==> config.mk <==
export PLATFORM = ihp-sg13g2
export DESIGN_NAME = neuron_mac
export DESIGN_NICKNAME = d
export VERILOG_FILES = /design/src/rtl/neuron_mac.sv
export SDC_FILE = /design/constraint.sdc
export NUM_CORES = 1
export LEC_CHECK = 0
export ABC_AREA = 1
export BUFFER_PORTS_ARGS = -buffer_cell sg13g2_buf_2
export CAP_MARGIN = 25
export CORE_ASPECT_RATIO = 0.6
export CORE_MARGIN = 30
export CORE_UTILIZATION = 38
export DETAILED_ROUTE_END_ITERATION = 7
export GPL_TIMING_DRIVEN = 0
export HOLD_SLACK_MARGIN = 0.12
export REMOVE_ABC_BUFFERS = 1
export SETUP_SLACK_MARGIN = 0.4
export SLEW_MARGIN = 40
export SYNTH_ARGS = -nofsm -noshare
export SYNTH_HDL_FRONTEND = slang
export SYNTH_SLANG_ARGS = --single-unit
==> constraint.sdc <==
create_clock -name clk -period 4.3 [get_ports clk]
set_input_delay 0.215 -clock clk [delete_from_list [all_inputs] [get_ports clk]]
set_output_delay 0.215 -clock clk [all_outputs]
set_load 0.01 [all_outputs]
==> src/rtl/neuron_mac.sv <==
// Streaming signed dot-product accumulator: bias + sum(data*weight) over N_IN beats,
// rounded once and saturated to the BITS-wide QI.FRAC input format of the sigmoid.
module neuron_mac #(
  parameter int BITS  = 16,
  parameter int FRAC  = 8,
  parameter int N_IN  = 8,
  parameter int ACC_W = 40
) (
  input  logic            clk,
  input  logic            rst,
  input  logic            clear,
  input  logic            in_valid,
  output logic            in_ready,
  input  logic [BITS-1:0] in_data,
  input  logic [BITS-1:0] in_weight,
  input  logic [BITS-1:0] in_bias,
  output logic            out_valid,
  input  logic            out_ready,
  output logic [BITS-1:0] out_x,
  output logic            out_sat,
  output logic [1:0]      dbg_state
);

  // Handshakes: a beat transfers on a rising edge where in_valid && in_ready;
  // a result transfers where out_valid && out_ready. in_ready depends on state only.
  typedef enum logic [1:0] {
    IDLE  = 2'd0,
    ACCUM = 2'd1,
    OUT   = 2'd2
  } state_t;

  localparam int CNT_W = $clog2(N_IN + 1);
  localparam logic signed [ACC_W-1:0] HALF = ACC_W'(1) << (FRAC - 1);
  localparam logic signed [ACC_W-1:0] MAXV = (ACC_W'(1) << (BITS - 1)) - ACC_W'(1);
  localparam logic signed [ACC_W-1:0] MINV = -(ACC_W'(1) << (BITS - 1));

  state_t                  state, state_nxt;
  logic signed [ACC_W-1:0] acc, acc_sum, bias_ext, prod_ext, rnd;
  logic signed [2*BITS-1:0] prod;
  logic [CNT_W-1:0]        cnt, cnt_sum;
  logic                    beat, done;
  logic [BITS-1:0]         x_fin;
  logic                    sat_fin;

  assign dbg_state = state;
  assign in_ready  = (state != OUT);
  assign beat      = in_valid && in_ready;

  assign prod     = $signed(in_data) * $signed(in_weight);
  assign prod_ext = ACC_W'(prod);
  assign bias_ext = ACC_W'($signed(in_bias)) <<< FRAC;
  assign acc_sum  = ((state == IDLE) ? bias_ext : acc) + prod_ext;
  assign cnt_sum  = (state == IDLE) ? CNT_W'(1) : cnt + CNT_W'(1);
  assign done     = (cnt_sum == CNT_W'(N_IN));

  // Single rounding step (half toward +inf) on the final sum, then clamp.
  assign rnd = (acc_sum + HALF) >>> FRAC;

  always_comb begin
    x_fin   = rnd[BITS-1:0];
    sat_fin = 1'b0;
    if (rnd > MAXV) begin
      x_fin   = MAXV[BITS-1:0];
      sat_fin = 1'b1;
    end else if (rnd < MINV) begin
      x_fin   = MINV[BITS-1:0];
      sat_fin = 1'b1;
    end
  end

  always_comb begin
    state_nxt = state;
    case (state)
      IDLE, ACCUM: if (beat) state_nxt = done ? OUT : ACCUM;
      OUT:         if (out_ready) state_nxt = IDLE;
      default:     state_nxt = IDLE;
    endcase
    if (clear) state_nxt = IDLE;
  end

  always_ff @(posedge clk or posedge rst) begin
    if (rst) begin
      state     <= IDLE;
      acc       <= '0;
      cnt       <= '0;
      out_valid <= 1'b0;
      out_x     <= '0;
      out_sat   <= 1'b0;
    end else if (clear) begin
      state     <= IDLE;
      acc       <= '0;
      cnt       <= '0;
      out_valid <= 1'b0;
      out_x     <= '0;
      out_sat   <= 1'b0;
    end else begin
      state <= state_nxt;
      if (beat) begin
        acc <= acc_sum;
        cnt <= cnt_sum;
        if (done) begin
          out_valid <= 1'b1;
          out_x     <= x_fin;
          out_sat   <= sat_fin;
        end
      end
      if (state == OUT && out_ready) out_valid <= 1'b0;
    end
  end

endmodule

; ---- Yosys cells after proc, flatten, opt, wreduce, memory -nomap -nowiden
; Index checks and enable logic that the tools add are counted.
[totals]
register_bits = 64
in_bits = 53
output_inout_bits = 21
[classes]
add_sub_neg = 3
multipliers = 1
order_cmp = 2
n_eq_ne = 6
muxes = 25
reduce_logical = 11
[op_table]
columns = op, count
row1 = 40-bit 2-to-1 mux, 3
row2 = 16-bit 2-to-1 mux, 5
row3 = 40-bit by 32-bit adder with 40-bit output, 1
row4 = "40-bit by 9-bit adder with 40-bit output, second input constant", 1
row5 = "32-bit by 16-bit greater-than comparator with 1-bit output, second input constant", 1
row6 = "32-bit by 16-bit < comparator with 1-bit output, second input constant", 1
row7 = 16-bit by 16-bit multiplier with 32-bit output, 1
row8 = 4-bit 2-to-1 mux, 3
row9 = 1-bit 2-to-1 mux, 9
row10 = 2-bit 2-to-1 mux, 4
row11 = "3-bit inequality test, second input constant", 2
row12 = 2-bit AND reduction, 3
row13 = 3-bit nonzero test, 2
row14 = "4-bit by 1-bit adder with 4-bit output, second input constant", 1
row15 = "4-bit == test, second input constant", 1
row16 = 2-bit case mux with 2 select lines, 1
row17 = 2-bit nonzero test, 2
row18 = "2-bit by 1-bit == test with 1-bit output, second input constant", 1
row19 = "2-bit == test, second input constant", 1
row20 = 1-bit logical AND, 2
row21 = 2-bit zero test, 1
row22 = "2-bit inequality test, second input constant", 1
row23 = 2-bit OR reduction, 1

; ---- Logic depth before layout (Yosys ltp)
; Gate-level depths: netlist of the first run.
[logic_depth]
depth_word = 10
mapped_depth = 60
mapped_depth_nobuf = 56

; ---- Worst setup path after synthesis of the first run
; OpenSTA, ideal clock, no wires.
[synth_timing]
path_type = register -> register
start = register state[1] (netlist: dbg_state[1])
end = register out_x[7]
arrival_time_ps = 4312
t_required_ps = 4182
setup_slack_ps = -130
path_stages_with_launch = 48
path_cell_list = dfrbpq_1 buf_8 nor2_2 buf_8 buf_16 nor2_1 a21oi_2 xnor2_1 xor2_1 xnor2_1 xnor2_1 xnor2_1 nand3_1 nand2_2 xnor2_1 xnor2_1 xor2_1 xor2_1 (+12 left out) nor3_2 nand3_1 nor2_2 nand3_1 nor3_2 nand3_1 nor2_2 nand3_1 nor2_2 nand2_1 nand2_2 nand3_1 buf_8 buf_16 nand2_2 nand2_2 nand2_2 nand2_2
[synth_between]
elab_chain_cells = 10
word_cells_on_any_way = 18
classes_between = add/sub (2) / order compare (2) / eq/ne (2) / mux (7) / reduce/logical (5)
[synth_rtl]
columns = item, line_no
row1 = start: declaration, 37  ; state_t state, state_nxt;
row2 = start signal: assignment, 97  ; state <= state_nxt;
row3 = 2-bit zero test, "52, 53"
row4 = 40-bit 2-to-1 mux, 52  ; assign acc_sum = ((state == IDLE) ? bias_ext : acc) + prod_ext;
row5 = 40-bit by 32-bit adder with 40-bit output, 52
row6 = 40-bit by 9-bit adder with 40-bit output, 57  ; assign rnd = (acc_sum + HALF) >>> FRAC;
row7 = 32-bit by 16-bit < comparator with 1-bit output, 65  ; end else if (rnd < MINV) begin
row8 = 16-bit 2-to-1 mux, 65
row9 = 16-bit 2-to-1 mux, 62  ; if (rnd > MAXV) begin
row10 = 16-bit 2-to-1 mux, 101  ; if (done) begin
row11 = 16-bit 2-to-1 mux, 98  ; if (beat) begin
row12 = 16-bit 2-to-1 mux, 89  ; end else if (clear) begin
row13 = end signal: assignment, 103  ; out_x <= x_fin;
row14 = end: declaration, 19  ; output logic [BITS-1:0] out_x,
; Several ways; a longest one is shown, not always the timed one. The select of a mux whose other input is x is not followed.
; A chain may end at the register's enable or synchronous reset.

; ---- Worst setup path in the final report of the first run
[layout_timing]
start = register state[1] (netlist: dbg_state[1])
end = register out_x[5]
; Same word-level chain as after synthesis.

==> metrics.cfg, run 1 <==
[place]
place_area_um2 = 31600
gp_congestion = 0.477
place_inst = 3042
hpwl_mm = 62.7
numPortBuffers = 73

[cells_and_area]
final_layout_size_suffix_gt1_frac = 0.115
syn2layout_area_growth_pct = 10.3
layoutNonFillerInstCount = 3263
diodes = 0
stdcell_area_um2 = 34700
nNetsFinal = 3318

[global_routing]
grt_first_pass_wirelength_mm = 113
gr-usage-all-layers = 0.0775
overflow = 0
grt_pass1_vias = 18308
antenna_found_initial = 0
grt_max_degree = 17

[worst_setup_path]
critical_path.slowest_cell = xnor2_1
end_kind = flip-flop
cp.arrival_ns = 5.34
slowest_delay_ns = 0.21
cp.required_ns = 4.40
crit_top_cell = nand2_2
reg2reg_slack_ns = -0.94
critPathMaxFanout = 8
worstSetupPathType = flip-flop to flip-flop
startpoint_type = flip-flop

[synth]
yosys.area.top_type_share = 0.186
avgSynthCellArea_um2 = 10.7
synthFlopType = dfrbpq_1
yosys_register_bits = 64
yosysWarnings = 1
ys_seq_area_frac = 0.0996
synth_area_um2 = 31500
yosysUniqueCellTypes = 34
synth_cells = 2942
yosysTopAreaCell = xnor2_1
yosysMostFrequentCell = nand2_1
synth.top_cells.by_count = 576 x nand2_1, 404 x xnor2_1, 294 x inv_1
synth_area_leaders = xnor2_1 19%, nand2_1 13%, xor2_1 13%

[clocking]
cts_buffer_depth = 2
numCtsBuffers = 17
hold_buffers = 0
cts_tree = done
numClockSinks = 64
htree_levels = 4
cts.clk_slew.worst_paths_ns = 0.02
cts-root-buf = buf_16
clk_latency_ns = 0.22

[sta]
skew_ns = 0.0144
finalMaxSlewViolations = 0
rsz0062_at_grt = yes
setup_tns_ns = -16.62
drv_fanout = 1
min_period_over_period = 1.22
fin_crit_ns = 5.24
worst_slack_ns = -0.935
hold_slack_ns = 0.165
finalHoldViolCount = 0
setup_viol = 20
fmax_mhz = 191
max_slew_margin = 0.864
worst_pin_slew_ns = 0.340

[floorplanning]
num_rows = 58
dieArea_um2 = 122000
initial_core_util = 0.387
nWellTaps = 0
design.core.area_um2 = 81300
die-height_um = 283
die_w_um = 432
ios = 74

[routing]
viasPerCell = 5.59
dr.pass1.iters = 5
wl_metal2_mm = 34.3
drc = 0
highest_layer = Metal5
via_count = 18228
dr_wl_metal4_mm = 1.84
route.metal3.wl_mm = 39.0
postRouteAntennaNets = 0
wl_per_cell_um = 23.0
routed_wl_mm = 75.2
drt-initial-drc-count = 726

[job]
drv_cap = 0

[worst_hold_path]
hp-class = primary input to flip-flop

[outcome]
violations = max-fanout violations, negative setup slack
status = finished with violations

-- per-layer routing --
metal | GRT usage | vias up
Metal5 | 0 | -
Metal4 | 0.000444 | 3
Metal3 | 0.152 | 303
Metal2 | 0.157 | 8166
Metal1 | - | 9756
-- cell families after synthesis --
| kind of cell | count (synthesis) | synth area share |
|---|---|---|
| compound gates | 432 | 0.133 |
| xor+xnor | 684 | 0.315 |
| flops | 64 | 0.0996 |
| mux | 1 | 0.000576 |
| buf+inv | 420 | 0.103 |
| simple gates | 1341 | 0.348 |
-- critical path: cells and delay by family, from the launching register on --
kind | cells | cell delay, ns
buffers and inverters | 8 | 0.72
AND/OR/NAND/NOR | 34 | 2.85
XOR/XNOR | 7 | 1.08
flip-flops | 1 | 0.20
AO/OA/AOI/OAI | 2 | 0.28
-- state kept, by name, indices dropped and copies added, names as in the netlist --
signal / count
acc: 40
dbg_state: 2
out_valid: 1
out_x: 16
cnt: 4
out_sat: 1
-- metrics by stage --
stage,utilization,setup WS (ns)
finish,0.427,-0.935
global route,0.427,-1.28
detailed placement,0.389,-2.00
global placement,0.376,-2.61
CTS,0.421,-0.717
floorplan,-,-0.855
-- layout by cell type, fill, tap and decap left out, types with 116 or more instances in the layout --
cell       n
nand2_1  527
xnor2_1  404
inv_1    288
xor2_1   280
buf_1    274
nor2_1   253
a21oi_1  203
o21ai_1  137
nand2_2  137
buf_2    116
-- what timing repair did --
item	in CTS	in global routing
pin swaps	81	67
setup buffers	161	43
endpoints found under the setup margin	42	35
gates resized for setup	157	40
-- final cells by class --
class,count,area (um2)
clock buffers,17,771
fillers,5373,46600
inverters,301,1670
multi-input cells,2458,25400
flip-flops and latches,64,3140
repair buffers,423,3760
-- worst paths after layout --
kind,endpoint,startpoint,cells after the start
hold reg to reg,out_x[5],out_x[5],2
setup reg to reg,out_x[5],dbg_state[1],51
max in group asynchronous,acc[10],rst,6
hold / removal,dbg_state[0],in_valid,2
setup / recovery,out_x[5],dbg_state[1],51
min in group asynchronous,out_x[14],rst,3
Power of run 1 is not shown: default switching activity piles up to over one toggle a cycle in this logic, so the estimate is an artifact.
==> inputs of run 2 (changes only) <==
--- a/config.mk
+++ b/config.mk
@@ -12,9 +12,9 @@
 export CORE_MARGIN = 30
 export CORE_UTILIZATION = 38
 export DETAILED_ROUTE_END_ITERATION = 7
+export GPL_ROUTABILITY_DRIVEN = 0
 export GPL_TIMING_DRIVEN = 0
 export HOLD_SLACK_MARGIN = 0.12
-export REMOVE_ABC_BUFFERS = 1
 export SETUP_SLACK_MARGIN = 0.4
 export SLEW_MARGIN = 40
 export SYNTH_ARGS = -nofsm -noshare
==> metrics.cfg, run 2 (synthesis gave the netlist of run 1 again) <==
[outcome]
status = finished with violations
violations = max-fanout violations, negative setup slack

[worst_setup_path]
startpoint_type = flip-flop
slowest_delay_ns = 0.19
critPathMaxFanout = 8
critical_path.slowest_cell = dfrbpq_2
cp.arrival_ns = 5.99
reg2regPathDepth = 64
endpoint = out_x[3]
cp.required_ns = 4.40
worstSetupStartpoint = dbg_state[1]
worstSetupPathType = flip-flop to flip-flop
r2r-end = out_x[3]
r2r-start = dbg_state[1]
reg2reg_slack_ns = -1.59
end_kind = flip-flop
crit_top_cell = buf_1

[sta]
max_slew_margin = 0.871
min_period_over_period = 1.37
rsz0062_at_grt = yes
fmax_mhz = 170
worst_slack_ns = -1.59
fin_crit_ns = 5.89
worst_pin_slew_ns = 0.323
setup_viol = 23
drv_fanout = 1
skew_ns = 0.00388
finalHoldViolCount = 0
finalMaxSlewViolations = 0

[floorplanning]
ios = 74
die_w_um = 432
dieArea_um2 = 122000
die-height_um = 283
initial_core_util = 0.387
design.core.area_um2 = 81300
nWellTaps = 0
num_rows = 58

[global_routing]
busiest_layer = Metal3
overflow = 0
grt_max_degree = 17
antenna_found_initial = 0
gr-usage-all-layers = 0.0797
use_metal3 = 0.162
grt_pass1_vias = 18980
grtUsagemetal2 = 0.152
grt.metal4_usage = 0.00215
grt_first_pass_wirelength_mm = 116

[routing]
route.metal3.wl_mm = 42.8
drc = 0
dr_wl_metal4_mm = 6.25
routed_wl_mm = 84.3
viasPerCell = 5.65
dr.pass1.iters = 5
postRouteAntennaNets = 0
wl_per_cell_um = 24.3
wl_metal2_mm = 35.1
drt-initial-drc-count = 986
via_count = 19617

[job]
drv_cap = 0

[clocking]
htree_levels = 4
numClockSinks = 64
clk_latency_ns = 0.22
cts_tree = done
cts.clk_slew.worst_paths_ns = 0.02
numCtsBuffers = 17
cts_buffer_depth = 2
cts-root-buf = buf_16
hold_buffers = 0

[cells_and_area]
fin_util = 0.455
final_layout_size_suffix_gt1_frac = 0.126
reg_top3 = acc (40), out_x (16), cnt (4)
final_common_cell = nand2_1
final_cell_mix = 513 x nand2_1, 437 x buf_1, 404 x xnor2_1
largest_register_ffs = 40
diodes = 0
nNetsFinal = 3526
largest-register = acc
syn2layout_area_growth_pct = 17.5
fill_cells = 5166

[place]
dp_slack_ns = -1.59
numPortBuffers = 40
hpwl_mm = 63.8

[synth]
syn-num-nets = 2995

[worst_hold_path]
hp-class = primary input to flip-flop

## run 2: cell count changes in the layout (fill, tap and decap cells not counted), sizes merged
cell  before  now
buf      440  648
## run 2: final cells by class
cell class	instances	area, um2	share of cell area
multi-input cells	2458	25400	0.688
inverters	301	1670	0.0452
flip-flops and latches	64	3140	0.0849
repair buffers	512	4310	0.117
plain buffers	119	1650	0.0446
clock buffers	17	771	0.0208
## run 2: how the worst min path moves through the flow
stage | depth (start not counted) | end | from
2_1_floorplan | 2 | acc[15] | acc[15]
3_3_place_gp | 2 | acc[24] | acc[24]
3_5_place_dp | 2 | acc[35] | acc[35]
4_1_cts | 2 | dbg_state[0] | in_valid
5_1_grt | 2 | dbg_state[0] | in_valid
6_report | 2 | dbg_state[0] | in_valid
## run 2: what timing repair did
item                       in CTS  in global routing
setup endpoints to repair      37                 36
pin swaps                      77                103
setup buffers                 183                212
gates resized for setup        92                115
## run 2: critical path: cells and delay by family, from the launching register on
| kind | cells | cell delay, ns |
|---|---|---|
| buffers and inverters | 39 | 2.91 |
| DFF | 1 | 0.19 |
| and+or+nand+nor | 17 | 1.31 |
| xor gates and xnor gates | 8 | 1.37 |
## run 2: layer usage
metal,vias to the layer above,share of wire
Metal5,-,0.00090
Metal4,28,0.074
Metal3,652,0.51
Metal2,8777,0.42
Metal1,10160,-
## run 2: per-stage QoR
| stage | hold WS, ns | cells | instance area, um2 | TNS (ns) |
|---|---|---|---|---|
| floorplan | 0.267 | 2942 | 31500 | -1.23 |
| global placement | 0.282 | 2982 | 31900 | -15.93 |
| detailed placement | 0.283 | 3059 | 32400 | -30.26 |
| CTS | 0.140 | 3259 | 34900 | -12.12 |
| global route | 0.138 | 3471 | 37000 | -32.37 |
| finish | 0.157 | 3471 | 37000 | -25.07 |
Power of run 2 is left out for the same reason.
==> inputs of run 3 (changes only) <==
--- a/config.mk
+++ b/config.mk
@@ -10,11 +10,12 @@
 export CAP_MARGIN = 25
 export CORE_ASPECT_RATIO = 0.6
 export CORE_MARGIN = 30
-export CORE_UTILIZATION = 38
+export CORE_UTILIZATION = 49
 export DETAILED_ROUTE_END_ITERATION = 7
 export GPL_ROUTABILITY_DRIVEN = 0
 export GPL_TIMING_DRIVEN = 0
 export HOLD_SLACK_MARGIN = 0.12
+export PLACE_DENSITY = 0.67
 export SETUP_SLACK_MARGIN = 0.4
 export SLEW_MARGIN = 40
 export SYNTH_ARGS = -nofsm -noshare
==> metrics.cfg, run 3 (synthesis gave the netlist of run 1 again) <==
[global_routing]
grt_first_pass_wirelength_mm = 120
gr-usage-all-layers = 0.101
grt_pass1_vias = 18928
grt_max_degree = 17
antenna_found_initial = 0
overflow = 0

[clocking]
cts_tree = done
htree_levels = 4
numCtsBuffers = 17
cts-root-buf = buf_16
clk_latency_ns = 0.22
hold_buffers = 0
numClockSinks = 64
cts.clk_slew.worst_paths_ns = 0.02
cts_buffer_depth = 2

[floorplanning]
num_rows = 51
die_w_um = 387
design.core.area_um2 = 63000
ios = 74
initial_core_util = 0.500
dieArea_um2 = 99300
nWellTaps = 0
die-height_um = 256

[worst_setup_path]
slowest_delay_ns = 0.21
critPathMaxFanout = 5
worstSetupPathType = flip-flop to flip-flop
critical_path.slowest_cell = xnor2_1
cp.required_ns = 4.39
crit_top_cell = buf_2
end_kind = flip-flop
startpoint_type = flip-flop
cp.arrival_ns = 5.79

[place]
numPortBuffers = 40
dp_slack_ns = -1.62
hpwl_mm = 64.3

[cells_and_area]
reg_top3 = acc (40), out_x (16), cnt (4)
final_common_cell = nand2_1
fill_cells = 3703
final_cell_mix = 541 x nand2_1, 404 x xnor2_1, 302 x buf_1
nNetsFinal = 3388
final_layout_size_suffix_gt1_frac = 0.120
syn2layout_area_growth_pct = 13.5
diodes = 0
largest_register_ffs = 40
largest-register = acc

[sta]
fmax_mhz = 175
worst_pin_slew_ns = 0.321
fin_crit_ns = 5.70
worst_slack_ns = -1.40
finalHoldViolCount = 0
rsz0062_at_grt = yes
setup_viol = 24
max_slew_margin = 0.872
drv_fanout = 1
skew_ns = 0.0200
finalMaxSlewViolations = 0
min_period_over_period = 1.33

[routing]
wl_per_cell_um = 24.0
postRouteAntennaNets = 0
wl_metal2_mm = 34.9
drt-initial-drc-count = 1174
route.metal3.wl_mm = 39.6
routed_wl_mm = 79.8
via_count = 19343
drc = 0
dr_wl_metal4_mm = 5.14
dr.pass1.iters = 5
viasPerCell = 5.80

[job]
drv_cap = 0

[synth]
syn-num-nets = 2995

[outcome]
violations = max-fanout violations, negative setup slack
status = finished with violations

[worst_hold_path]
hp-class = primary input to flip-flop

-- run 3: final timing paths --
check / startpoint / end / slack, ns / cells after the start
hold reg to reg: out_valid / out_valid / 0.29 / 2
min in group asynchronous: rst / acc[39] / 0.50 / 4
max in group asynchronous: rst / acc[9] / 3.12 / 6
hold / removal: in_valid / dbg_state[0] / 0.18 / 2
setup reg to reg: dbg_state[1] / out_x[8] / -1.40 / 61
setup / recovery: dbg_state[1] / out_x[8] / -1.40 / 61
-- run 3: what timing repair did --
item / CTS / global route
pin swaps: 78 / 43
setup buffers: 192 / 64
resized for setup: 69 / 86
setup endpoints to repair: 39 / 38
cloned: 0 / 0
-- run 3: worst max-delay path, delay by kind of cell (launching register included) --
kind | cells | cell delay, ns
xor gates and xnor gates | 8 | 1.28
and+or+nand+nor | 18 | 1.57
buffers and inverters | 35 | 2.56
DFF | 1 | 0.19
-- run 3: stage by stage --
| stage | cell area (um2) | TNS [ns] | util | hold slack (ns) | std cells |
|---|---|---|---|---|---|
| floorplan | 31500 | -1.23 | - | 0.267 | 2942 |
| global placement | 31900 | -12.35 | 0.506 | 0.279 | 2982 |
| detailed placement | 32400 | -31.36 | 0.514 | 0.283 | 3060 |
| CTS | 34900 | -13.07 | 0.554 | 0.172 | 3269 |
| global route | 35700 | -29.25 | 0.567 | 0.188 | 3333 |
| finish | 35700 | -21.16 | 0.567 | 0.183 | 3333 |
-- run 3: layout make-up --
type	instances	area, um2	area share
multi-input combinational	2458	25300	0.709
timing repair buffer	374	3140	0.0879
sequential	64	3140	0.0878
buffer	119	1690	0.0472
inverter	301	1670	0.0467
clock buffer	17	771	0.0216
-- run 3: layer usage --
metal	up-vias	track usage	part of all wire
Metal2	8649	0.213	0.44
Metal3	769	0.186	0.50
Metal1	9890	-	-
Metal5	-	0	0.0019
Metal4	35	0.00648	0.064
Power of run 3 is left out for the same reason.
